Note: the PDK is modified. The flow below ran on ASAP7 with modified .lib files, in which the cells' delays, pin capacitances and power were randomly rescaled. The results are therefore not those of the original ASAP7. The other PDK files (.lef, .gds, wire RC) are unchanged.

## src/rtl/dll_pkg.sv

```systemverilog
// rtl/dll_pkg.sv - shared data link layer types and sequence-number helpers
package dll_pkg;

  localparam int SEQ_W = 12;

  typedef enum logic [1:0] {
    AN_NONE = 2'b00,
    AN_ACK  = 2'b01,
    AN_NAK  = 2'b10
  } ack_nak_t;

  typedef enum logic [1:0] {
    IDLE,
    ACK_WAIT,
    SEND
  } state_t;

  // Duplicate when the TLP sits 1..half-window behind the expected number.
  function automatic logic seq_is_dup(input logic [SEQ_W-1:0] next,
                                      input logic [SEQ_W-1:0] seq);
    logic [SEQ_W-1:0] d;
    d = next - seq;
    return (d != '0) && (d <= {1'b1, {(SEQ_W-1){1'b0}}});
  endfunction

endpackage

```

## src/rtl/ack_latency_timer.sv

```systemverilog
// rtl/ack_latency_timer.sv - ACK latency counter with clear, enable and expire
module ack_latency_timer #(
  parameter int ACK_LATENCY = 64
) (
  input  logic clk,
  input  logic reset,
  input  logic clear,
  input  logic enable,
  output logic expire
);

  localparam int W = (ACK_LATENCY > 1) ? $clog2(ACK_LATENCY) : 1;
  localparam logic [W-1:0] LAST = W'(ACK_LATENCY - 1);

  logic [W-1:0] count;

  always_ff @(posedge clk or posedge reset) begin
    if (reset) begin
      count <= '0;
    end else if (clear) begin
      count <= '0;
    end else if (enable) begin
      count <= count + 1'b1;
    end
  end

  assign expire = enable && (count == LAST);

endmodule

```

## src/rtl/ack_nak_gen.sv

```systemverilog
// rtl/ack_nak_gen.sv - receive sequence checker and ACK/NAK DLLP scheduler
module ack_nak_gen
  import dll_pkg::*;
#(
  parameter int ACK_LATENCY  = 64,
  parameter int ACK_COALESCE = 4
) (
  input  logic             clk,
  input  logic             reset,
  input  logic             tlp_valid,
  input  logic [SEQ_W-1:0] tlp_seq,
  input  logic             tlp_lcrc_ok,
  output logic             tlp_accept,
  output logic             dllp_valid,
  input  logic             dllp_ready,
  output logic [1:0]       ack_nak,
  output logic [SEQ_W-1:0] ack_seq,
  output logic [SEQ_W-1:0] next_rcv_seq
);

  localparam int PW = $clog2(ACK_COALESCE + 1);
  localparam logic [PW-1:0] PEND_MAX = PW'(ACK_COALESCE);

  state_t         state, state_nx;
  ack_nak_t       kind, load_kind;
  logic [PW-1:0]  pending, pending_nx;
  logic           nak_scheduled;
  logic           nak_latched, nak_latched_nx;
  logic           ack_latched, ack_latched_nx;
  logic           accept_now, dup_now, nak_now;
  logic           load, timer_expire;

  always_comb begin
    accept_now = tlp_valid && tlp_lcrc_ok && (tlp_seq == next_rcv_seq);
    dup_now    = tlp_valid && tlp_lcrc_ok && seq_is_dup(next_rcv_seq, tlp_seq);
    nak_now    = tlp_valid && !accept_now && !dup_now && !nak_scheduled;
  end

  always_comb begin
    state_nx       = state;
    load           = 1'b0;
    load_kind      = AN_ACK;
    pending_nx     = pending;
    nak_latched_nx = nak_latched;
    ack_latched_nx = ack_latched;
    case (state)
      IDLE, ACK_WAIT: begin
        if (nak_now) begin
          load      = 1'b1;
          load_kind = AN_NAK;
        end else if (dup_now ||
                     (state == ACK_WAIT && (timer_expire || pending == PEND_MAX))) begin
          load = 1'b1;
        end else if (accept_now) begin
          state_nx = ACK_WAIT;
        end
      end
      SEND: begin
        if (dllp_ready) begin
          if (nak_latched || nak_now) begin
            load      = 1'b1;
            load_kind = AN_NAK;
          end else if (ack_latched || dup_now) begin
            load = 1'b1;
          end else begin
            state_nx = IDLE;
          end
        end else begin
          // The loaded payload is frozen; later events wait their turn.
          nak_latched_nx = nak_latched || nak_now;
          ack_latched_nx = ack_latched || dup_now;
        end
      end
      default: state_nx = IDLE;
    endcase

    // A NAK acknowledges everything before it, so it also retires a latched ACK.
    if (load) begin
      state_nx       = SEND;
      pending_nx     = '0;
      nak_latched_nx = 1'b0;
      ack_latched_nx = 1'b0;
    end
    if (accept_now && pending_nx != PEND_MAX) begin
      pending_nx = pending_nx + 1'b1;
    end
    if (state == SEND && dllp_ready && !load && pending_nx != '0) begin
      state_nx = ACK_WAIT;
    end
  end

  always_ff @(posedge clk or posedge reset) begin
    if (reset) begin
      state         <= IDLE;
      kind          <= AN_NONE;
      pending       <= '0;
      nak_scheduled <= 1'b0;
      nak_latched   <= 1'b0;
      ack_latched   <= 1'b0;
      tlp_accept    <= 1'b0;
      next_rcv_seq  <= '0;
      ack_seq       <= '0;
    end else begin
      state       <= state_nx;
      pending     <= pending_nx;
      nak_latched <= nak_latched_nx;
      ack_latched <= ack_latched_nx;
      tlp_accept  <= accept_now;
      if (accept_now) begin
        next_rcv_seq  <= next_rcv_seq + 1'b1;
        nak_scheduled <= 1'b0;
      end else if (nak_now) begin
        nak_scheduled <= 1'b1;
      end
      if (load) begin
        kind    <= load_kind;
        ack_seq <= next_rcv_seq - 1'b1;
      end
    end
  end

  ack_latency_timer #(.ACK_LATENCY(ACK_LATENCY)) u_timer (
    .clk    (clk),
    .reset  (reset),
    .clear  (load || state != ACK_WAIT),
    .enable (state == ACK_WAIT),
    .expire (timer_expire)
  );

  assign dllp_valid = (state == SEND);
  assign ack_nak    = dllp_valid ? kind : AN_NONE;

endmodule
```

## config.mk

```make
export PLATFORM = asap7
export DESIGN_NAME = ack_nak_gen
export DESIGN_NICKNAME = d
export VERILOG_FILES = /design/src/rtl/dll_pkg.sv /design/src/rtl/ack_latency_timer.sv /design/src/rtl/ack_nak_gen.sv
export SDC_FILE = /design/constraint.sdc
export NUM_CORES = 1
export LEC_CHECK = 0
export ABC_AREA = 1
export BC_NLDM_LIB_FILES = /design/modified/asap7sc7p5t_AO_RVT_FF_nldm_211120.lib /design/modified/asap7sc7p5t_INVBUF_RVT_FF_nldm_220122.lib /design/modified/asap7sc7p5t_OA_RVT_FF_nldm_211120.lib /design/modified/asap7sc7p5t_SIMPLE_RVT_FF_nldm_211120.lib /design/modified/asap7sc7p5t_SEQ_RVT_FF_nldm_220123.lib
export BUFFER_PORTS_ARGS = -buffer_cell BUFx2_ASAP7_75t_R
export CORE_MARGIN = 1.5
export CORE_UTILIZATION = 60
export CORNER = BC
export DETAILED_ROUTE_END_ITERATION = 16
export PLACE_DENSITY = 0.89
export SLEW_MARGIN = 20
export SYNTH_ARGS = -nofsm -noshare
export SYNTH_HDL_FRONTEND = slang
export SYNTH_HIERARCHICAL = 1
export SYNTH_MINIMUM_KEEP_SIZE = 0
export SYNTH_SLANG_ARGS = --single-unit
```

## constraint.sdc

```tcl
# times in ps, capacitances in fF
create_clock -name clk -period 550 [get_ports clk]
set_input_delay 0 -clock clk [delete_from_list [all_inputs] [get_ports clk]]
set_output_delay 0 -clock clk [all_outputs]
set_load 10 [all_outputs]
```

## asap7_excerpts/config.mk

```make
# Some lines of asap7/config.mk
# A value set with ?= is a default, which the design's own settings replace.
export DONT_USE_CELLS          = *x1p*_ASAP7* *xp*_ASAP7*
export DONT_USE_CELLS          += SDF* ICG*
export IO_PLACER_H             ?= M4
export IO_PLACER_V             ?= M5
export PLACE_DENSITY ?= 0.60
export MIN_ROUTING_LAYER       ?= M2
export MIN_CLK_ROUTING_LAYER   ?= M4
export MAX_ROUTING_LAYER       ?= M7
```

## asap7_excerpts/tech.lef

```lef
# Some lines of asap7/lef/asap7_tech_1x_201209.lef
LAYER M1
  TYPE ROUTING ;
  DIRECTION VERTICAL ;
  PITCH 0.036 ;
  WIDTH 0.018 ;
END M1
LAYER M2
  TYPE ROUTING ;
  DIRECTION HORIZONTAL ;
  WIDTH 0.018 ;
  PITCH 0.045 0.036 ;
END M2
LAYER M3
  TYPE ROUTING ;
  DIRECTION VERTICAL ;
  PITCH 0.036 ;
  WIDTH 0.018 ;
END M3
LAYER M4
  TYPE ROUTING ;
  DIRECTION HORIZONTAL ;
  PITCH 0.048 ;
  WIDTH 0.024 ;
END M4
LAYER M5
  TYPE ROUTING ;
  DIRECTION VERTICAL ;
  PITCH 0.048 ;
  WIDTH 0.024 ;
END M5
LAYER M6
  TYPE ROUTING ;
  DIRECTION HORIZONTAL ;
  PITCH 0.064 ;
  WIDTH 0.032 ;
END M6
LAYER M7
  TYPE ROUTING ;
  DIRECTION VERTICAL ;
  PITCH 0.064 ;
  WIDTH 0.032 ;
  TYPE ROUTING ;
  DIRECTION VERTICAL ;
END M7
# Some lines of asap7/lef/asap7sc7p5t_28_R_1x_220121a.lef
SITE asap7sc7p5t
  CLASS CORE ;
  SIZE 0.054 BY 0.270 ;
END asap7sc7p5t
```

## asap7_excerpts/setRC.tcl

```tcl
# Some lines of asap7/setRC.tcl
# Resistance in kohm and capacitance in fF, per um of wire. Final timing uses extracted values instead.
set_layer_rc -layer M2 -resistance 4.62311E-02 -capacitance 1.84542E-01
set_layer_rc -layer M3 -resistance 3.63251E-02 -capacitance 1.53955E-01
set_layer_rc -layer M4 -resistance 2.03083E-02 -capacitance 1.89434E-01
set_layer_rc -layer M5 -resistance 1.93005E-02 -capacitance 1.71593E-01
set_layer_rc -layer M6 -resistance 1.18619E-02 -capacitance 1.76146E-01
set_layer_rc -layer M7 -resistance 1.25311E-02 -capacitance 1.47030E-01
set_wire_rc -signal -resistance 3.23151E-02 -capacitance 1.73323E-01
set_wire_rc -clock -resistance 5.13971E-02 -capacitance 1.44549E-01
```

## asap7_excerpts/modified/cells.lib

```liberty
/* modified .lib (not the original values) */
/* Excerpt of the modified library that the flow read. Cells: for some kinds of gate, the type with
   the most instances after synthesis (run 1). Some cells of the worst setup path after synthesis
   (run 1) are included. Some of that path's arcs have their delay table, with only the index points
   near the path's slews and loads. Where several tables fit an arc's edges, the slowest sets its
   delay; tables that set no delay on this path are left out. Further tables are examples, with
   their first few index points only. Units and nominal conditions, the same in each file, are given
   once. Everything else is left out. */
/* /design/modified/asap7sc7p5t_AO_RVT_FF_nldm_211120.lib (modified) */
library (asap7sc7p5t_AO_RVT_FF_nldm_211120) {
  delay_model : table_lookup;
  capacitive_load_unit (1,ff);
  leakage_power_unit : "1pW";
  time_unit : "1ps";
  voltage_unit : "1V";
  nom_voltage : 0.77;
  lu_table_template (delay_template_7x7_x1) {
    variable_1 : input_net_transition;
    variable_2 : total_output_net_capacitance;
  }
  power_lut_template (power_template_7x7_x1) {
    variable_1 : input_transition_time;
    variable_2 : total_output_net_capacitance;
  }
  cell (AOI21x1_ASAP7_75t_R) {
    area : 0.11664;
    leakage_power () {
      value : 117.957;
    }
    pin (Y) {
      direction : output;
      function : "(!A1 * !B) + (!A2 * !B)";
      max_capacitance : 23.04;
      timing () {
        related_pin : "B";
        timing_sense : negative_unate;
        timing_type : combinational;
        when : "(A1 * !A2)";
        cell_rise (delay_template_7x7_x1) {
          index_1 ("5, 10");
          index_2 ("0.72, 1.44");
          values ( \
            "5.45346, 6.81861", \
            "6.5121, 7.89307" \
          );
        }
      }
      internal_power () {
        related_pin : "B";
        when : "(!A1 * !A2)";
        rise_power (power_template_7x7_x1) {
          index_1 ("5, 10");
          index_2 ("0.36, 0.72, 1.44");
          values ( \
            "0.22736, 0.230707, 0.234186", \
            "0.223534, 0.225391, 0.228667" \
          );
        }
      }
    }
    pin (A1) {
      direction : input;
      capacitance : 1.14061;
      rise_capacitance : 1.12542;
      fall_capacitance : 1.14061;
    }
    pin (A2) {
      direction : input;
      capacitance : 1.00259;
      rise_capacitance : 1.00173;
      fall_capacitance : 1.00259;
    }
    pin (B) {
      direction : input;
      capacitance : 1.14229;
      rise_capacitance : 1.14229;
      fall_capacitance : 1.14;
    }
  }
}
/* /design/modified/asap7sc7p5t_INVBUF_RVT_FF_nldm_220122.lib (modified) */
library (asap7sc7p5t_INVBUF_RVT_FF_nldm_211120) {
  lu_table_template (delay_template_7x7_x1) {
    variable_1 : input_net_transition;
    variable_2 : total_output_net_capacitance;
  }
  cell (BUFx3_ASAP7_75t_R) {
    area : 0.08748;
    leakage_power () {
      value : 148.73;
    }
    pin (Y) {
      direction : output;
      function : "A";
      max_capacitance : 92.16;
      timing () {
        related_pin : "A";
        timing_sense : positive_unate;
        timing_type : combinational;
        cell_rise (delay_template_7x7_x1) {
          index_1 ("10, 20");
          index_2 ("5.76, 11.52");
          values ( \
            "18.5476, 24.1201", \
            "21.4141, 26.9414" \
          );
        }
      }
    }
    pin (A) {
      direction : input;
      capacitance : 0.700448;
      rise_capacitance : 0.7003;
      fall_capacitance : 0.700448;
    }
  }
  cell (INVx1_ASAP7_75t_R) {
    area : 0.04374;
    leakage_power () {
      value : 59.0353;
    }
    pin (Y) {
      direction : output;
      function : "!A";
      max_capacitance : 46.08;
      timing () {
        related_pin : "A";
        timing_sense : negative_unate;
        timing_type : combinational;
        cell_fall (delay_template_7x7_x1) {
          index_1 ("5, 10, 20, 40");
          index_2 ("0.72, 1.44, 2.88, 5.76, 11.52, 23.04");
          values ( \
            "2.72226, 3.6997, 5.64302, 9.51154, 17.229, 32.6365", \
            "3.42805, 4.60329, 6.59443, 10.4253, 18.1283, 33.5335", \
            "4.31601, 5.89292, 8.32816, 12.3245, 19.9725, 35.4008", \
            "5.42359, 7.54969, 10.8427, 15.8049, 23.726, 39.1336" \
          );
        }
      }
    }
    pin (A) {
      direction : input;
      capacitance : 0.724739;
      rise_capacitance : 0.724699;
      fall_capacitance : 0.724739;
    }
  }
}
/* /design/modified/asap7sc7p5t_OA_RVT_FF_nldm_211120.lib (modified) */
library (asap7sc7p5t_OA_RVT_FF_nldm_211120) {
  lu_table_template (delay_template_7x7_x1) {
    variable_1 : input_net_transition;
    variable_2 : total_output_net_capacitance;
  }
  cell (OA21x2_ASAP7_75t_R) {
    area : 0.10206;
    pin (Y) {
      direction : output;
      function : "(A1 * B) + (A2 * B)";
      max_capacitance : 92.16;
      timing () {
        related_pin : "B";
        timing_sense : positive_unate;
        timing_type : combinational;
        when : "(A1 * !A2)";
        cell_rise (delay_template_7x7_x1) {
          index_1 ("5, 10");
          index_2 ("1.44, 2.88, 5.76");
          values ( \
            "12.1654, 14.0786, 17.3627", \
            "12.854, 14.766, 18.0502" \
          );
        }
      }
    }
    pin (A1) {
      direction : input;
      capacitance : 0.822415;
      rise_capacitance : 0.81146;
      fall_capacitance : 0.822415;
    }
    pin (A2) {
      direction : input;
      capacitance : 0.862492;
      rise_capacitance : 0.862492;
      fall_capacitance : 0.8624;
    }
    pin (B) {
      direction : input;
      capacitance : 0.846307;
      rise_capacitance : 0.846307;
      fall_capacitance : 0.836905;
    }
  }
  cell (OAI21x1_ASAP7_75t_R) {
    area : 0.11664;
    leakage_power () {
      value : 110.805;
    }
    pin (Y) {
      direction : output;
      function : "(!A1 * !A2) + (!B)";
      max_capacitance : 46.08;
    }
    pin (A1) {
      direction : input;
      capacitance : 1.64815;
      rise_capacitance : 1.64815;
      fall_capacitance : 1.62914;
    }
    pin (A2) {
      direction : input;
      capacitance : 1.43496;
      rise_capacitance : 1.43322;
      fall_capacitance : 1.43496;
    }
    pin (B) {
      direction : input;
      capacitance : 1.83392;
      rise_capacitance : 1.8331;
      fall_capacitance : 1.83392;
    }
  }
}
/* /design/modified/asap7sc7p5t_SIMPLE_RVT_FF_nldm_211120.lib (modified) */
library (asap7sc7p5t_SIMPLE_RVT_FF_nldm_250407) {
  lu_table_template (delay_template_7x7) {
    variable_1 : input_net_transition;
    variable_2 : total_output_net_capacitance;
  }
  power_lut_template (power_template_7x7) {
    variable_1 : input_transition_time;
    variable_2 : total_output_net_capacitance;
  }
  cell (AND2x2_ASAP7_75t_R) {
    area : 0.08748;
    pin (Y) {
      direction : output;
      function : "(A * B)";
      max_capacitance : 92.16;
      timing () {
        related_pin : "A";
        timing_sense : positive_unate;
        timing_type : combinational;
        cell_rise (delay_template_7x7) {
          index_1 ("20, 40");
          index_2 ("5.76, 11.52");
          values ( \
            "20.1216, 26.7043", \
            "22.3115, 28.9705" \
          );
        }
      }
    }
    pin (A) {
      direction : input;
      capacitance : 0.616424;
      rise_capacitance : 0.616424;
      fall_capacitance : 0.604117;
    }
    pin (B) {
      direction : input;
      capacitance : 0.628942;
      rise_capacitance : 0.627992;
      fall_capacitance : 0.628942;
    }
  }
  cell (AND3x1_ASAP7_75t_R) {
    area : 0.08748;
    cell_leakage_power : 72.865;
    leakage_power () {
      value : 72.865;
    }
    pin (Y) {
      direction : output;
      function : "(A * B * C)";
      max_capacitance : 46.08;
    }
    pin (A) {
      direction : input;
      capacitance : 0.712121;
      rise_capacitance : 0.71114;
      fall_capacitance : 0.712121;
    }
    pin (B) {
      direction : input;
      capacitance : 0.667567;
      rise_capacitance : 0.667567;
      fall_capacitance : 0.655391;
    }
    pin (C) {
      direction : input;
      capacitance : 0.703505;
      rise_capacitance : 0.703505;
      fall_capacitance : 0.690491;
    }
  }
  cell (MAJx2_ASAP7_75t_R) {
    area : 0.13122;
    cell_leakage_power : 242.261;
    leakage_power () {
      value : 242.261;
    }
    pin (Y) {
      direction : output;
      function : "(A * B) + (A * C) + (B * C)";
      max_capacitance : 92.16;
      timing () {
        related_pin : "A";
        timing_sense : positive_unate;
        timing_type : combinational;
        cell_rise (delay_template_7x7) {
          index_1 ("5, 10");
          index_2 ("1.44, 2.88");
          values ( \
            "17.5831, 20.3034", \
            "19.1113, 21.8274" \
          );
        }
      }
    }
    pin (A) {
      direction : input;
      capacitance : 0.646887;
      rise_capacitance : 0.646887;
      fall_capacitance : 0.646587;
    }
    pin (B) {
      direction : input;
      capacitance : 1.22569;
      rise_capacitance : 1.21486;
      fall_capacitance : 1.22569;
    }
    pin (C) {
      direction : input;
      capacitance : 1.05552;
      rise_capacitance : 1.05302;
      fall_capacitance : 1.05552;
    }
  }
  cell (NAND2x1_ASAP7_75t_R) {
    area : 0.08748;
    cell_leakage_power : 148.967;
    leakage_power () {
      value : 148.967;
    }
    pin (Y) {
      direction : output;
      function : "(!A) + (!B)";
      max_capacitance : 46.08;
      timing () {
        related_pin : "A";
        timing_sense : negative_unate;
        timing_type : combinational;
        cell_rise (delay_template_7x7) {
          index_1 ("20, 40, 80");
          index_2 ("1.44, 2.88");
          values ( \
            "13.8094, 17.6382", \
            "18.3982, 23.3869", \
            "25.0672, 31.6377" \
          );
        }
      }
    }
    pin (A) {
      direction : input;
      capacitance : 1.17609;
      rise_capacitance : 1.17609;
      fall_capacitance : 1.13939;
    }
    pin (B) {
      direction : input;
      capacitance : 1.1778;
      rise_capacitance : 1.17604;
      fall_capacitance : 1.1778;
    }
  }
  cell (NOR2x1_ASAP7_75t_R) {
    area : 0.08748;
    cell_leakage_power : 43.5793;
    leakage_power () {
      value : 43.5793;
    }
    pin (Y) {
      direction : output;
      function : "(!A * !B)";
      max_capacitance : 46.08;
      timing () {
        related_pin : "A";
        timing_sense : negative_unate;
        timing_type : combinational;
        cell_rise (delay_template_7x7) {
          index_1 ("5, 10");
          index_2 ("0.72, 1.44, 2.88");
          values ( \
            "6.38392, 8.16131, 11.6376", \
            "7.53061, 9.36473, 12.8585" \
          );
        }
      }
    }
    pin (A) {
      direction : input;
      capacitance : 1.49253;
      rise_capacitance : 1.44227;
      fall_capacitance : 1.49253;
    }
    pin (B) {
      direction : input;
      capacitance : 1.51274;
      rise_capacitance : 1.51274;
      fall_capacitance : 1.51006;
    }
  }
  cell (OR4x1_ASAP7_75t_R) {
    area : 0.10206;
    cell_leakage_power : 89.46;
    leakage_power () {
      value : 89.46;
    }
    pin (Y) {
      direction : output;
      function : "(A) + (B) + (C) + (D)";
      max_capacitance : 46.08;
      timing () {
        related_pin : "A";
        timing_sense : positive_unate;
        timing_type : combinational;
        cell_rise (delay_template_7x7) {
          index_1 ("5, 10");
          index_2 ("0.72, 1.44, 2.88");
          values ( \
            "9.36426, 11.2977, 14.9238", \
            "10.7023, 12.638, 16.2747" \
          );
        }
      }
    }
    pin (A) {
      direction : input;
      capacitance : 0.637222;
      rise_capacitance : 0.637222;
      fall_capacitance : 0.635719;
    }
    pin (B) {
      direction : input;
      capacitance : 0.595236;
      rise_capacitance : 0.58408;
      fall_capacitance : 0.595236;
    }
    pin (C) {
      direction : input;
      capacitance : 0.593964;
      rise_capacitance : 0.581676;
      fall_capacitance : 0.593964;
    }
    pin (D) {
      direction : input;
      capacitance : 0.61153;
      rise_capacitance : 0.59817;
      fall_capacitance : 0.61153;
    }
  }
  cell (TIEHIx1_ASAP7_75t_R) {
    area : 0.04374;
    cell_leakage_power : 0.908088;
    leakage_power () {
      value : 0.908088;
    }
    pin (H) {
      direction : output;
      function : "1";
    }
  }
  cell (XNOR2x2_ASAP7_75t_R) {
    area : 0.16038;
    pin (Y) {
      direction : output;
      function : "(A * B) + (!A * !B)";
      max_capacitance : 92.16;
      timing () {
        related_pin : "B";
        timing_sense : non_unate;
        timing_type : combinational;
        cell_rise (delay_template_7x7) {
          index_1 ("10, 20, 40");
          index_2 ("1.44, 2.88, 5.76");
          values ( \
            "14.3537, 15.8493, 18.5335", \
            "16.0923, 17.587, 20.2732", \
            "18.4694, 19.9657, 22.6532" \
          );
        }
      }
    }
    pin (A) {
      direction : input;
      capacitance : 1.21211;
      rise_capacitance : 1.20493;
      fall_capacitance : 1.21211;
    }
    pin (B) {
      direction : input;
      capacitance : 1.13606;
      rise_capacitance : 1.13606;
      fall_capacitance : 1.0284;
    }
  }
  cell (XOR2x2_ASAP7_75t_R) {
    area : 0.16038;
    cell_leakage_power : 209.768;
    leakage_power () {
      value : 209.768;
    }
    pin (Y) {
      direction : output;
      function : "(A * !B) + (!A * B)";
      max_capacitance : 92.16;
      internal_power () {
        related_pin : "B";
        rise_power (power_template_7x7) {
          index_1 ("5, 10");
          index_2 ("1.44, 2.88, 5.76");
          values ( \
            "0.984525, 0.994808, 1.01177", \
            "0.975202, 0.987563, 1.00099" \
          );
        }
      }
    }
    pin (A) {
      direction : input;
      capacitance : 1.11533;
      rise_capacitance : 1.02897;
      fall_capacitance : 1.11533;
    }
    pin (B) {
      direction : input;
      capacitance : 1.21155;
      rise_capacitance : 1.21155;
      fall_capacitance : 1.20422;
    }
  }
}
/* /design/modified/asap7sc7p5t_SEQ_RVT_FF_nldm_220123.lib (modified) */
library (asap7sc7p5t_SEQ_RVT_FF_nldm_220123) {
  lu_table_template (delay_template_7x7) {
    variable_1 : input_net_transition;
    variable_2 : total_output_net_capacitance;
  }
  power_lut_template (passive_power_template_7x1) {
    variable_1 : input_transition_time;
  }
  cell (DFFASRHQNx1_ASAP7_75t_R) {
    area : 0.37908;
    leakage_power () {
      value : 190.671;
    }
    pin (QN) {
      direction : output;
      function : "IQN";
      max_capacitance : 46.08;
      timing () {
        related_pin : "CLK";
        timing_sense : non_unate;
        timing_type : rising_edge;
        cell_rise (delay_template_7x7) {
          index_1 ("5, 10");
          index_2 ("1.44, 2.88, 5.76");
          values ( \
            "38.452, 43.9901, 53.1842", \
            "39.9009, 45.4417, 54.6339" \
          );
        }
      }
    }
    pin (CLK) {
      direction : input;
      capacitance : 0.508184;
      rise_capacitance : 0.508184;
      fall_capacitance : 0.507988;
      internal_power () {
        when : "(!D * !RESETN * !SETN * !QN)";
        rise_power (passive_power_template_7x1) {
          index_1 ("5, 10, 20");
          values ( \
            "0.183975, 0.181313, 0.178735" \
          );
        }
      }
    }
    pin (D) {
      direction : input;
      capacitance : 0.629663;
      rise_capacitance : 0.629663;
      fall_capacitance : 0.626716;
    }
    pin (RESETN) {
      direction : input;
      capacitance : 0.810938;
      rise_capacitance : 0.810938;
      fall_capacitance : 0.808306;
    }
    pin (SETN) {
      direction : input;
      capacitance : 1.1761;
      rise_capacitance : 1.17373;
      fall_capacitance : 1.1761;
    }
    ff (IQN,IQNN) {
      clear : "!SETN";
      clocked_on : "CLK";
      next_state : "!D";
      preset : "!RESETN";
    }
  }
}
```

(results with the modified .lib)
-- Use of the excerpt's cells after synthesis (run 1)
- instances and area (library cell ; number ; area (um2)):
    INVx1 ; 79 ; 3.455
    DFFASRHQNx1 ; 41 ; 15.542
    NAND2x1 ; 34 ; 2.974
    AOI21x1 ; 33 ; 3.849
    AND3x1 ; 29 ; 2.537
    XOR2x2 ; 23 ; 3.689
    AND2x2 ; 15 ; 1.312
    NOR2x1 ; 10 ; 0.875
    OAI21x1 ; 9 ; 1.050
    BUFx3 ; 6 ; 0.525
    XNOR2x2 ; 5 ; 0.802
    OA21x2 ; 5 ; 0.510
    MAJx2 ; 2 ; 0.262
    TIEHIx1 ; 2 ; 0.087
    OR4x1 ; 1 ; 0.102
    other types (21) ; 63 ; 7.392
    all cells ; 357 ; 44.965

-- Slew, load and delay along the worst setup path after synthesis (run 1)
No wires, ideal clock.
- path kind: register to register
- clock arrival at the launching flip-flop: 0.0 ps
- arc by arc (library cell ; timing arc ; edges ; input transition (ps) ; fanout ; load (fF) ; cell delay (ps)):
    DFFASRHQNx1 ; CLK->QN ; rise->rise ; 0.0 ; 5 ; 3.83 ; 45.6
    INVx1 ; A->Y ; rise->fall ; 31.2 ; 5 ; 13.04 ; 24.1
    NAND2x1 ; A->Y ; fall->rise ; 38.7 ; 2 ; 2.13 ; 20.4
    AOI21x1 ; A1->Y ; rise->fall ; 23.3 ; 1 ; 1.14 ; 8.1
    AOI21x1 ; A1->Y ; fall->rise ; 9.8 ; 1 ; 0.72 ; 5.8
    INVx1 ; A->Y ; rise->fall ; 7.6 ; 1 ; 1.14 ; 3.7
    AOI21x1 ; B->Y ; fall->rise ; 4.5 ; 1 ; 1.43 ; 6.7
    OAI21x1 ; A2->Y ; rise->fall ; 10.1 ; 3 ; 3.02 ; 8.9
    AOI21x1 ; A2->Y ; fall->rise ; 13.8 ; 2 ; 2.17 ; 9.6
    XNOR2x2 ; B->Y ; rise->rise ; 13.5 ; 1 ; 1.83 ; 15.4
    OAI21x1 ; B->Y ; rise->fall ; 6.7 ; 3 ; 3.42 ; 9.3
    AOI21x1 ; A1->Y ; fall->rise ; 15.1 ; 4 ; 4.18 ; 13.3
    INVx1 ; A->Y ; rise->fall ; 21.4 ; 1 ; 1.09 ; 5.2
    AOI22x1 ; A1->Y ; fall->rise ; 6.2 ; 3 ; 3.09 ; 11.1
    AND2x2 ; A->Y ; rise->rise ; 20.4 ; 7 ; 6.34 ; 20.8
    BUFx3 ; A->Y ; rise->rise ; 18.9 ; 10 ; 8.52 ; 23.7
    NAND2x1 ; B->Y ; rise->fall ; 21.2 ; 5 ; 6.50 ; 20.5
    INVx3 ; A->Y ; fall->rise ; 31.8 ; 5 ; 4.65 ; 8.1
    AO21x2 ; A1->Y ; rise->rise ; 9.9 ; 4 ; 3.64 ; 14.1
    OA21x2 ; A1->Y ; rise->rise ; 10.7 ; 1 ; 0.85 ; 12.3
    OA21x2 ; B->Y ; rise->rise ; 5.7 ; 1 ; 0.63 ; 11.2
- data arrival time: 298.0 ps
- data required time: 536.2 ps
- slack: 238.2 ps

(results with the modified .lib)
==> results.txt, run 1 <==
The path depth of the worst reg2reg path is 17. The initial core utilization came out at 0.622. In the detailed route, the total length drawn on M4 is between 70 and 80 um. In the routed layout, each cell is associated on average with a via count of 6.14. Of the synthesized area, sequential elements account for 0.346. The clock transition at the registers of the reported paths came out at about 28 ps. The x dimension of the die is 11.7 um.

The port buffer count came out at 44. The overall routed net length came out at 804 um. The residual overflow from global routing is 0. The number of filler instances in the final layout came out at 379. The first-pass GRT wire length is approximately 1.3 mm. The clock sink total came out at 41. The deepest clock path buffer count came out at 2.

In this run, CTS created clock tree buffers numbering 5. The critical path class is flip-flop to flip-flop. The worst setup path is launched from a flip-flop.

The flow ran to the end, and the final reports show no timing, DRC or antenna violations. The final number of max-transition violations is 0. For the worst setup path, the data arrival time is 374 ps.

In this run the clock root is driven by a BUFx2_ASAP7_75t_R. The number of warning messages in the yosys log came out at 33. The area of the placeable core came out at ~72 sq um. The number of cells upsized or downsized after cts is 0. The fraction of layout cells with a size suffix above 1 came out at 0.293. The peak supply drop is just under 2 mV. In this run, the number of DRC markers left after iteration 0 of detailed routing was 57.

The endpoint type of the worst setup path is a flip-flop. The worst slack after detailed placement is approximately 220 ps. TritonCTS built the clock tree. The worst reg-to-reg setup slack is 208 ps. In this run the most critical hold path is launched from tlp_seq[11]. The total leakage power is approximately 39 nW. The first-pass iteration count of the detailed router is 2. In the finished design, the share of the clock period the worst path needs comes to 0.621.

After layout, the minimum clock period comes to ~340 ps. The distinct cell type count of the synthesized netlist came out at 36. The transition time at the pin with the least slew margin is 126 ps. Wire segments on M3 add up to 417 um in the final route. The combined area of all synthesized cells came out at between 40 and 50 sq um. The setup total negative slack came out at 0 ps. Of all nets on the critical path, the largest fanout is 16. The source of the worst register-to-register timing path is next_rcv_seq[5]$_DFFE_PP0P_. The final-report setup violation count came out at 0. The overall via count from detail_route came out at 3,106. The routability-driven placement congestion ratio is 0.562. The die covers between 100 and 150 sq um. The worst hold path belongs to the class input port to flip-flop. The number of nets in the final layout came out at 461.

Headroom to the max-slew limit came out at 0.605. In the global route stage, overall resource usage came out at 0.0747. The DRC violations left came out at 0.

Entering global routing, the biggest net connects 36 pins. The maximum clock frequency is a little under 3 GHz. The area added between synthesis and finish came out at 14.3%. For the worst setup path, the data required time is 582 ps.

The post-synthesis average cell area came out at roughly 0.13 sq um. At the later pin of the worst-skew pair, clock insertion delay measures approximately 43 ps. The site row count is 31. The deepest level of the CTS H-tree is 2.

The total power per unit cell area came out at 4340 nW/um^2. The synthesized design contains 41 register bits. The via count of the first global-routing pass came to 2,936. The synthesized instance count is 357.

The floorplan step set the die height to 11.7 um. Setup repair after global routing left no endpoint under its margin. The worst path setup slack after routing came out at 208 ps. The detail route stage leaves a number of antenna-violating nets equal to 0.

The half-perimeter wire length after detailed placement is 667 um. The total I/O pin count is 45. The number of diodes added for antenna fixing came out at 0.

The endpoint identified for the worst register-to-register timing path is u_timer/count[4]$_DFFE_PP0P_. The average wire per standard cell is 1.59 um. Max-cap violations in this run came to 0.

After detailed routing, the wire length on M2 is 279 um. The worst hold path terminates at tlp_accept$_DFF_PP0_. The cell depth of the worst min-delay path is 4. The number of hold violations in the final report came out at 0. The clock tree skew after final layout is 4.25 ps.
==> state kept, by name (all words and copies together) (netlist names) <==
register	count
ack_seq	12
next_rcv_seq	12
u_timer/count	6
pending	3
kind	2
state	2
ack_latched	1
nak_latched	1
nak_scheduled	1
tlp_accept	1
==> area by class of cell <==
type,count,area [sq um],share of cell area
Multi-Input combinational cell,214,23.8,0.464
Sequential cell,41,15.5,0.302
Inverter,87,3.99,0.0777
Timing Repair Buffer,54,3.94,0.0766
Tap cell,62,1.81,0.0352
Tie cell,41,1.79,0.0349
Clock buffer,5,0.365,0.00709
Clock inverter,2,0.131,0.00255
==> metrics by stage <==
step / instance area, sq um / hold slack [ps] / power [mW] / std cells / util
2_1_floorplan: 46.7 / -7.07 / 0.162 / 396 / -
3_3_place_gp: 50.2 / 9.57 / 0.178 / 489 / 0.694
3_5_place_dp: 50.2 / 9.63 / 0.179 / 489 / 0.694
4_1_cts: 51.4 / 0.553 / 0.224 / 506 / 0.711
5_1_grt: 51.4 / 0.651 / 0.233 / 506 / 0.711
6_report: 51.4 / 1.44 / 0.223 / 506 / 0.711
==> cells in the mapped netlist <==
cell                     count  area share
INVx1_ASAP7_75t_R           79       0.077
AND2x2_ASAP7_75t_R          15       0.029
BUFx3_ASAP7_75t_R            6       0.012
BUFx2_ASAP7_75t_R            2      0.0032
XOR2x1_ASAP7_75t_R           3       0.012
NAND3x2_ASAP7_75t_R          1      0.0065
OA21x2_ASAP7_75t_R           5       0.011
OAI21x1_ASAP7_75t_R          9       0.023
OR2x2_ASAP7_75t_R            1      0.0019
OAI22x1_ASAP7_75t_R          1      0.0032
AO31x2_ASAP7_75t_R           1      0.0052
XOR2x2_ASAP7_75t_R          23       0.082
AOI22x1_ASAP7_75t_R          1      0.0032
OR4x1_ASAP7_75t_R            1      0.0023
MAJx2_ASAP7_75t_R            2      0.0058
AO21x2_ASAP7_75t_R           1      0.0023
TIEHIx1_ASAP7_75t_R          2      0.0019
NAND2x1_ASAP7_75t_R         34       0.066
BUFx12f_ASAP7_75t_R          1      0.0058
AND2x4_ASAP7_75t_R           3      0.0097
AND4x1_ASAP7_75t_R           3      0.0068
AO21x1_ASAP7_75t_R          23       0.045
NOR2x1_ASAP7_75t_R          10       0.019
XNOR2x2_ASAP7_75t_R          5       0.018
AND3x1_ASAP7_75t_R          29       0.056
NAND2x2_ASAP7_75t_R          2      0.0065
INVx2_ASAP7_75t_R            5      0.0065
AOI21x1_ASAP7_75t_R         33       0.086
AND3x4_ASAP7_75t_R           1      0.0045
DFFASRHQNx1_ASAP7_75t_R     41        0.35
BUFx6f_ASAP7_75t_R           4       0.013
OR3x1_ASAP7_75t_R            1      0.0019
OA211x2_ASAP7_75t_R          1      0.0026
INVx4_ASAP7_75t_R            2      0.0039
INVx3_ASAP7_75t_R            1      0.0016
AOI211x1_ASAP7_75t_R         5       0.019
==> worst max-delay path by stage <==
stage	from	slack, ps	to	depth (start not counted)
finish	next_rcv_seq[5]$_DFFE_PP0P_	208	u_timer/count[4]$_DFFE_PP0P_	17
floorplan	next_rcv_seq[4]$_DFFE_PP0P_	238	u_timer/count[1]$_DFFE_PP0P_	20
detailed placement	next_rcv_seq[5]$_DFFE_PP0P_	218	u_timer/count[4]$_DFFE_PP0P_	17
global placement	next_rcv_seq[5]$_DFFE_PP0P_	222	u_timer/count[1]$_DFFE_PP0P_	17
global route	next_rcv_seq[2]$_DFFE_PP0P_	199	u_timer/count[4]$_DFFE_PP0P_	19
CTS	next_rcv_seq[5]$_DFFE_PP0P_	214	u_timer/count[4]$_DFFE_PP0P_	17
==> per-layer routing <==
metal  vias up  global-route usage  share of wire
M5           0              0.0224          0.034
M2        1681               0.159           0.35
M1        1225                   -              -
M3         170               0.158           0.52
M4          30              0.0226          0.098
M7           -                   0              0
M6           0                   0              0
==> what timing repair did <==
item,4_1_cts,5_1_grt
setup buffers,0,0
endpoints found under the hold margin,47,0
hold buffers,10,0
==> worst max-delay path, stage by stage (launching register included) <==
cell                     delay (ps)
DFFASRHQNx1_ASAP7_75t_R          68
XOR2x2_ASAP7_75t_R               21
AND2x2_ASAP7_75t_R               13
AND2x2_ASAP7_75t_R               13
AOI21x1_ASAP7_75t_R               8
OAI21x1_ASAP7_75t_R              10
AOI21x1_ASAP7_75t_R              10
XOR2x2_ASAP7_75t_R               17
AOI21x1_ASAP7_75t_R               9
AOI21x1_ASAP7_75t_R              14
INVx1_ASAP7_75t_R                 5
AOI22x1_ASAP7_75t_R              24
AND2x2_ASAP7_75t_R               34
NAND2x1_ASAP7_75t_R              28
INVx3_ASAP7_75t_R                10
AOI211x1_ASAP7_75t_R             17
AOI21x1_ASAP7_75t_R              10
AND2x4_ASAP7_75t_R               12
==> power by group <==
group	switching [mW]	leakage, nW	internal (mW)
logic	0.0854	34.0	0.0288
registers	0.00920	4.51	0.0547
clock network	0.0372	0.395	0.00768
total	0.132	38.9	0.0912
==> cells by family (layout without fill, tap and decap cells) <==
group | Yosys count | count (layout) | share of synthesized area
AO/OA/AOI/OAI | 80 | 80 | 0.201
adder cells (fa/ha/maj) | 2 | 2 | 0.00584
buffers and inverters | 100 | 148 | 0.123
flip-flops | 41 | 41 | 0.346
other | 2 | 41 | 0.00195
AND/OR/NAND/NOR | 101 | 101 | 0.211
XOR/XNOR | 31 | 31 | 0.112
==> cell usage in the layout, fill, tap and decap left out <==
| cell type | synthesis | routed |
|---|---|---|
| INVx1_ASAP7_75t_R | 79 | 79 |
| BUFx2_ASAP7_75t_R | 2 | 59 |
| DFFASRHQNx1_ASAP7_75t_R | 41 | 41 |
| TIEHIx1_ASAP7_75t_R | 2 | 41 |
| NAND2x1_ASAP7_75t_R | 34 | 34 |
| AOI21x1_ASAP7_75t_R | 33 | 33 |
| AND3x1_ASAP7_75t_R | 29 | 29 |
| XOR2x2_ASAP7_75t_R | 23 | 23 |
| AO21x1_ASAP7_75t_R | 23 | 23 |
| AND2x2_ASAP7_75t_R | 15 | 15 |
| NOR2x1_ASAP7_75t_R | 10 | 10 |
| OAI21x1_ASAP7_75t_R | 9 | 9 |
| INVx2_ASAP7_75t_R | 5 | 6 |
| XNOR2x2_ASAP7_75t_R | 5 | 5 |
| AOI211x1_ASAP7_75t_R | 5 | 5 |
| OA21x2_ASAP7_75t_R | 5 | 5 |
| XOR2x1_ASAP7_75t_R | 3 | 3 |
| AND2x4_ASAP7_75t_R | 3 | 3 |
| AND4x1_ASAP7_75t_R | 3 | 3 |
| INVx4_ASAP7_75t_R | 2 | 2 |
| NAND2x2_ASAP7_75t_R | 2 | 2 |
| MAJx2_ASAP7_75t_R | 2 | 2 |
| INVx3_ASAP7_75t_R | 1 | 2 |
| OR2x2_ASAP7_75t_R | 1 | 1 |
| AND3x4_ASAP7_75t_R | 1 | 1 |
| NAND3x2_ASAP7_75t_R | 1 | 1 |
| AOI22x1_ASAP7_75t_R | 1 | 1 |
| OR4x1_ASAP7_75t_R | 1 | 1 |
| OAI22x1_ASAP7_75t_R | 1 | 1 |
| AO31x2_ASAP7_75t_R | 1 | 1 |
| OA211x2_ASAP7_75t_R | 1 | 1 |
| AO21x2_ASAP7_75t_R | 1 | 1 |
| OR3x1_ASAP7_75t_R | 1 | 1 |
Power figures use the tool's default switching activity.
==> run 2: changes to the inputs <==
Settings changed: CORE_UTILIZATION 60 to 53, PLACE_DENSITY 0.89 to 0.83.
Clock period 550 ps to 290 ps, I/O delays scaled along.
(results with the modified .lib)
==> results.txt, run 2 (synthesis results as in run 1) <==
The final number of max-transition violations came out at 0 (unchanged). The first-pass iteration count of the detailed router is 4 (+2). The setup path with the least slack is of type flip-flop to flip-flop. The share of the clock period used by the worst path after layout came out at 0.959 (+0.338). The flow ran to the end, and the final reports show no timing, DRC or antenna violations.

The worst path setup slack after routing was 11.8 ps (-196 ps). The endpoint required time on the critical path came out at 320 ps (-261 ps). The CTS buffer count came out at 5 (unchanged). The pin count of the biggest net entering global routing was 36 (unchanged). The worst slack after detailed placement is 4.42 ps (-213 ps).

STA classifies the critical path endpoint as a flip-flop. The number of nets in the final layout is 478 (+3.7%). The deepest clock path buffer count came out at 2 (unchanged). In the final layout, the registers with the most flip-flops are ack_seq (12), next_rcv_seq (12), u_timer/count (6).

On the critical path, the stage with the largest delay is an instance of DFFASRHQNx1_ASAP7_75t_R. CTS placed an instance of BUFx2_ASAP7_75t_R at the clock tree root. The worst setup path is launched from a flip-flop. The startpoint identified for the worst register-to-register timing path is next_rcv_seq[7]$_DFFE_PP0P_. The maximum clock frequency came to 3.59 GHz (+23%).

The residual overflow from global routing is 0 (unchanged). The die height is 12.2 um (+4.8%). The deepest level of the CTS H-tree came out at 2 (unchanged). The clock insertion delay at the later pin of the skew report is 44 ps (about the same).

The cell area after layout came to 53.4 sq um (+3.9%). The average wire per standard cell was 1.56 um (-1.7%). The largest stage delay on the critical path came out at 59 ps (-9 ps). The first-pass GRT wire length was 1.40 mm (+4.0%). The total power per unit cell area came out at 8310 nW/um^2 (+92%). The area of the placeable core was 81.8 sq um (+13%). The port buffer count is 44 (unchanged).

By instance count, the cell type seen most on the critical path is NAND2x1_ASAP7_75t_R. The setup total negative slack is 0 ps (unchanged). The overall via count from detail_route came to 3,118 (+0.39%). The routability-driven placement congestion ratio came out at 0.542 (-3.6%). The half-perimeter wire length after detailed placement is 677 um (+1.5%).

The site row count came out at 33 (+6.5%). The total leakage power is 42.0 nW (+8.0%). The number of hold violations in the final report is 0 (unchanged). The clock transition at the registers of the reported paths is 32 ps (+4 ps). The tightest slew margin relative to the limit came out at 0.580 (-0.0252).

The detailed router's first-iteration violation count was 97 (+70%). Setup repair after global routing left no endpoint under its margin. The fraction of layout cells with a size suffix above 1 was 0.325 (+0.0319). The area after detailed placement is 51.4 sq um (+2.5%).

On the critical path the largest part of the delay comes from simple AND/OR/NAND/NOR gates. The transition time at the pin with the least slew margin came to 135 ps (+8.06 ps). Compared with the post-synthesis result, the final layout area differs by 18.8%. The overall routed net length was 825 um (+2.6%). The post-detailed-route via-to-cell ratio came out at 5.91 (-3.8%). The aggregate global-route resource usage is 0.0709 (-0.00379). The peak fanout along the critical path is 11 (-5).

Leaving out fill and tap cells, the most frequent cells in the layout are INVx1_ASAP7_75t_R, BUFx2_ASAP7_75t_R, DFFASRHQNx1_ASAP7_75t_R, TIEHIx1_ASAP7_75t_R. The endpoint arrival time on the critical path came to 309 ps (-65 ps). The count of maximum capacitance violations came out at 0 (unchanged).

The post-layout utilization of the core came out at 0.653 (-0.0576). The x dimension of the die came out at 12.2 um (+4.8%). TritonCTS built the clock tree. The number of diodes added for antenna fixing is 0 (unchanged).

The first element of the critical path is next_rcv_seq[7]$_DFFE_PP0P_. The clock tree skew after final layout came to 4.89 ps (+0.642 ps). The total die area came to 149 sq um (+9.7%).

The via count of the first global-routing pass is 3,047 (+3.8%). The combined buffer and inverter count along the critical path is 4 (+2). The initial core utilization came out at 0.550 (-0.0720). The peak supply drop came out at 2.49 mV (+29%). The count of antenna-violating nets left after detailed routing is 0 (unchanged).

Walking the worst path, the cells encountered are XOR2x1 > AND2x4 > AOI21x1 > OAI21x1 > XNOR2x2 > NAND2x1 > INVx1 > NAND2x1 > OAI21x1 > AOI21x1 > INVx1 > AOI22x1 > AND2x4 > NAND2x2 > INVx3 > AO21x2 > INVx2 > NAND2x1 > AOI211x1. The number of filler instances in the final layout is 465 (+23%). The final-report setup violation count is 0 (unchanged).

The number of cells upsized or downsized after cts came out at 0 (unchanged). In this run the worst hold path is classified as input port to asynchronous set/reset pin. Leaving out fill and tap cells, the most frequent cell in the layout is INVx1_ASAP7_75t_R.

The total I/O pin count came out at 45 (unchanged). The DRC violations left came out at 0 (unchanged). The clock sink total is 41 (unchanged). The clock period minus final worst setup slack came out at 278 ps (-63.6 ps).
-- run 2: cell count changes in the layout (fill, tap and decap cells not counted), sizes merged --
cell,change
BUF,+19
INV,-1
-- run 2: power breakdown --
group,switching (mW),internal [mW],leakage [nW]
Combinational,0.166,0.0577,37.0
Clock,0.0742,0.0249,0.560
Sequential,0.0178,0.104,4.51
-- run 2: worst reg2reg max path, stage by stage, from the launching register on --
cell and delay (ps):
DFFASRHQNx1_ASAP7_75t_R 59, XOR2x1_ASAP7_75t_R 19, AND2x4_ASAP7_75t_R 15, AOI21x1_ASAP7_75t_R 8
OAI21x1_ASAP7_75t_R 9, XNOR2x2_ASAP7_75t_R 15, NAND2x1_ASAP7_75t_R 7, INVx1_ASAP7_75t_R 5
NAND2x1_ASAP7_75t_R 7, OAI21x1_ASAP7_75t_R 12, AOI21x1_ASAP7_75t_R 10, INVx1_ASAP7_75t_R 6
AOI22x1_ASAP7_75t_R 8, AND2x4_ASAP7_75t_R 20, NAND2x2_ASAP7_75t_R 20, INVx3_ASAP7_75t_R 7
AO21x2_ASAP7_75t_R 17, INVx2_ASAP7_75t_R 6, NAND2x1_ASAP7_75t_R 7, AOI211x1_ASAP7_75t_R 8
-- run 2: per-stage QoR --
| stage | cells | total power [mW] | hold WS (ps) |
|---|---|---|---|
| floorplan | 396 | 0.311 | -7.07 |
| finish | 528 | 0.444 | 2.90 |
| global placement | 504 | 0.343 | 9.32 |
| global route | 528 | 0.462 | 3.55 |
| CTS | 523 | 0.446 | 2.93 |
| detailed placement | 504 | 0.347 | 9.88 |
-- run 2: area by class of cell --
| class | instances | area [sq um] | share of cell area |
|---|---|---|---|
| repair buffers | 71 | 5.50 | 0.103 |
| clock inverters | 1 | 0.0729 | 0.00136 |
| tie cells | 41 | 1.79 | 0.0336 |
| flip-flops and latches | 41 | 15.5 | 0.291 |
| multi-input cells | 214 | 23.9 | 0.448 |
| inverters | 87 | 4.04 | 0.0756 |
| well taps | 66 | 1.92 | 0.0360 |
| clock buffers | 7 | 0.612 | 0.0115 |
-- run 2: metal layers --
layer	up-vias	track usage	wire length [um]
M1	1262	-	-
M2	1673	0.145	288
M3	157	0.156	432
M4	26	0.0263	82
M5	0	0.0153	21
M6	0	0	0
M7	-	0	0
-- run 2: timing repair --
item                                   CTS  global route
endpoints found under the hold margin   46             0
pin swaps                                0             4
setup buffers                            2             5
hold buffers                             9             0
setup endpoints to repair                1             4
-- run 2: final timing paths --
path,to,slack [ps],depth (start not counted)
setup / recovery,u_timer/count[3]$_DFFE_PP0P_,12,19
hold reg to reg,kind[1]$_DFFE_PP0P_,37,1
setup reg to reg,u_timer/count[3]$_DFFE_PP0P_,12,19
min in group clk,next_rcv_seq[7]$_DFFE_PP0P_,5,6
hold / removal,u_timer/count[3]$_DFFE_PP0P_,3,6
max in group asynchronous,next_rcv_seq[6]$_DFFE_PP0P_,252,4
==> run 3: changes to the inputs <==
Settings changed: CORE_UTILIZATION 53 to 50, PLACE_DENSITY 0.83 to 0.77.
Clock period 290 ps to 350 ps, I/O delays scaled along.
(results with the modified .lib)
==> results.txt, run 3 (synthesis results as in run 1) <==
The cell with the largest stage delay on the worst path is DFFASRHQNx1_ASAP7_75t_R. The detailed-routed wire length on M3 is 410 um (-5.1%). The peak supply drop is 2.49 mV (+0.15%). The clock period minus final worst setup slack is 317 ps (+39.2 ps). The fraction of layout cells with a size suffix above 1 came to 0.298 (-0.0271).

The number of hold violations in the final report was 0 (unchanged). The leading cell type in the layout, fill and taps excluded is INVx1_ASAP7_75t_R. The worst reg-to-reg setup slack is 33 ps (+21 ps).

The library cells used most frequently in the layout, excluding fill and tap cells, are INVx1_ASAP7_75t_R, BUFx2_ASAP7_75t_R, DFFASRHQNx1_ASAP7_75t_R, TIEHIx1_ASAP7_75t_R, NAND2x1_ASAP7_75t_R. The initial core utilization is 0.518 (-0.0314). The number of cells upsized or downsized after cts is 0 (unchanged). The site row count is 34 (+3.0%). The endpoint identified for the worst register-to-register timing path is u_timer/count[4]$_DFFE_PP0P_. The area growth from synthesis to layout is 15.5%. For hold timing, the worst endpoint is tlp_accept$_DFF_PP0_. The length of routed M4 wiring is 64 um (-22%). The routing usage on M4 is 0.0227 (-0.00366). The setup path with the least slack is of type flip-flop to flip-flop.

The cell that appears most often on the critical path is AOI21x1_ASAP7_75t_R. The endpoint required time on the critical path is 381 ps (+61 ps). The total power per unit cell area came out at 6900 nW/um^2 (-17%). The global routing stage identified its most utilized layer as M3.

The total die area is 156 sq um (+4.5%). The share of the clock period used by the worst path after layout is 0.907 (-0.0525). The pin count of the biggest net entering global routing came to 36 (unchanged).

The transition time at the pin with the least slew margin came out at 132 ps (-2.49 ps). The number of filler instances in the final layout is 508 (+9.2%). The average wire per standard cell came out at 1.56 um (-0.21%). The combinational share of power was 0.499 (-0.004). The flow ran to the end, and the final reports show no timing, DRC or antenna violations.

The overall via count from detail_route was 3,092 (-0.83%). Setup repair after global routing left no endpoint under its margin. The first-pass iteration count of the detailed router was 3 (-1). The clock tree skew after final layout is 3.81 ps (-1.08 ps). The port buffer count is 44 (unchanged). The via count of the first global-routing pass came out at 3,093 (+1.5%). The sum of routed wire segments on M2 is 304 um (+5.6%). The combined buffer and inverter count along the critical path is 2 (-2). The worst path setup slack after routing came to 32.6 ps (+20.8 ps). The total I/O pin count is 45 (unchanged). TritonCTS built the clock tree. The detailed router's first-iteration violation count is 36 (-63%).

The total of hold buffers inserted after clock tree synthesis is 10 (+1). The number of diodes added for antenna fixing came out at 0 (unchanged). The source of the worst register-to-register timing path is next_rcv_seq[5]$_DFFE_PP0P_. The proportion of total power due to net switching came out at 0.575 (-0.00489). The largest stage delay on the critical path came out at 68 ps (+9 ps).

The clock sink total is 41 (unchanged). The post-detailed-route via-to-cell ratio is 6.00 (+1.7%). The maximum clock frequency was 3.15 GHz (-12%).

The number of nets in the final layout is 463 (-3.1%). STA classifies the critical path startpoint as a flip-flop. The routability-driven placement congestion ratio is 0.555 (+2.5%). The area after detailed placement came to 50.5 sq um (-1.7%). The area of the placeable core is 86.8 sq um (+6.1%). The post-layout utilization of the core came out at 0.599 (-0.0545). The first-pass GRT wire length came out at 1.36 mm (-3.0%). The aggregate global-route resource usage was 0.0666 (-0.00426).

The cell area after layout is 51.9 sq um (-2.8%). The share of power burned in registers came out at 0.280 (+0.006). The die height is 12.5 um (+2.2%). The kind of cell with the highest combined delay along the critical path is simple AND/OR/NAND/NOR gates. The peak fanout along the critical path is 16 (+5). The deepest clock path buffer count is 2 (unchanged). The worst slack after detailed placement is 36.7 ps (+32.3 ps). The worst hold path begins at tlp_seq[11].

The endpoint arrival time on the critical path came out at 348 ps (+40 ps). STA classifies the critical path endpoint as a flip-flop. The count of maximum capacitance violations was 0 (unchanged). The setup total negative slack came out at 0 ps (unchanged). The total chip power is 0.358 mW (-19%).

The overall routed net length is 803 um (-2.7%). The setup fix buffers added after clock tree synthesis is 0 (-2). The path depth of the worst reg2reg path came to 17 (-2). The tightest slew margin relative to the limit came out at 0.587 (+0.00778).

The clock transition at the registers of the reported paths came out at 28 ps (-4 ps). The deepest level of the CTS H-tree came out at 2 (unchanged). The DRC violations left came out at 0 (unchanged). The reported net switching power is 0.206 mW (-20%).

The final-report setup violation count came out at 0 (unchanged). The half-perimeter wire length after detailed placement came out at 665 um (-1.7%). The M2 track utilization from global routing is 0.141 (-0.00340). The total leakage power is 39.4 nW (-6.2%). The worst hold path belongs to the class input port to flip-flop.

The final number of max-transition violations is 0 (unchanged). The x dimension of the die came out at 12.5 um (+2.2%). The clock insertion delay at the later pin of the skew report was 42 ps (-2 ps). The internal power came out at 0.152 mW (-18%). The fraction of power consumed by the clock network is 0.221 (-0.002).

The cell depth of the worst min-delay path is 4. The residual overflow from global routing came to 0 (unchanged). The M3 demand-to-capacity share in global routing came out at 0.142 (-0.0134). The CTS buffer count is 5 (unchanged). In the final layout, the registers with the most flip-flops are ack_seq (12), next_rcv_seq (12), u_timer/count (6).

The cell sitting at the root of the clock tree is a BUFx2_ASAP7_75t_R. The count of antenna-violating nets left after detailed routing came out at 0 (unchanged). The signal on the critical path passes through XOR2x2 > AND2x2 > AND2x2 > AOI21x1 > OAI21x1 > AOI21x1 > XNOR2x2 > OAI21x1 > AOI21x1 > INVx1 > AOI22x1 > AND2x2 > NAND2x1 > INVx3 > AOI211x1 > AOI21x1 > AND2x4.
-- run 3: power groups by stage --
stage	combinational, mW	sequential (mW)	clock (mW)
floorplan	0.157	0.0979	0
global placement	0.177	0.102	0
detailed placement	0.178	0.103	0
CTS	0.180	0.101	0.0796
global route	0.188	0.102	0.0836
finish	0.179	0.100	0.0791
-- run 3: worst reg2reg max path, stage by stage, from the launching register on --
cell,delay [ps]
DFFASRHQNx1_ASAP7_75t_R,68
XOR2x2_ASAP7_75t_R,21
AND2x2_ASAP7_75t_R,13
AND2x2_ASAP7_75t_R,13
AOI21x1_ASAP7_75t_R,8
OAI21x1_ASAP7_75t_R,10
AOI21x1_ASAP7_75t_R,11
XNOR2x2_ASAP7_75t_R,16
OAI21x1_ASAP7_75t_R,10
AOI21x1_ASAP7_75t_R,15
INVx1_ASAP7_75t_R,6
AOI22x1_ASAP7_75t_R,9
AND2x2_ASAP7_75t_R,32
NAND2x1_ASAP7_75t_R,28
INVx3_ASAP7_75t_R,10
AOI211x1_ASAP7_75t_R,17
AOI21x1_ASAP7_75t_R,10
AND2x4_ASAP7_75t_R,12
-- run 3: layer usage --
layer | vias to the layer above | part of all wire
M1 | 1230 | -
M2 | 1701 | 0.38
M3 | 131 | 0.51
M4 | 30 | 0.080
M5 | 0 | 0.029
M6 | 0 | 0
M7 | - | 0
-- run 3: how the worst max path moves through the flow --
stage                                   end  cells past startpoint                         from  slack (ps)
2_1_floorplan  u_timer/count[1]$_DFFE_PP0P_                     20  next_rcv_seq[4]$_DFFE_PP0P_          38
3_3_place_gp   u_timer/count[4]$_DFFE_PP0P_                     17  next_rcv_seq[5]$_DFFE_PP0P_          41
3_5_place_dp   u_timer/count[4]$_DFFE_PP0P_                     17  next_rcv_seq[5]$_DFFE_PP0P_          37
4_1_cts        u_timer/count[4]$_DFFE_PP0P_                     17  next_rcv_seq[5]$_DFFE_PP0P_          33
5_1_grt        u_timer/count[4]$_DFFE_PP0P_                     19  next_rcv_seq[1]$_DFFE_PP0P_          20
6_report       u_timer/count[4]$_DFFE_PP0P_                     17  next_rcv_seq[5]$_DFFE_PP0P_          33
-- run 3: stage by stage --
stage	cells	hold WS [ps]
floorplan	396	-7.07
global placement	497	10.7
global route	515	2.16
detailed placement	497	10.7
finish	515	2.84
CTS	515	1.81
-- run 3: final cells by class --
cell class,instances,area [sq um],share of cell area
Clock buffer,7,0.612,0.0118
Clock inverter,1,0.0729,0.00140
Timing Repair Buffer,56,4.11,0.0792
Multi-Input combinational cell,214,23.8,0.459
Sequential cell,41,15.5,0.299
Inverter,87,3.99,0.0769
Tie cell,41,1.79,0.0345
Tap cell,68,1.98,0.0382
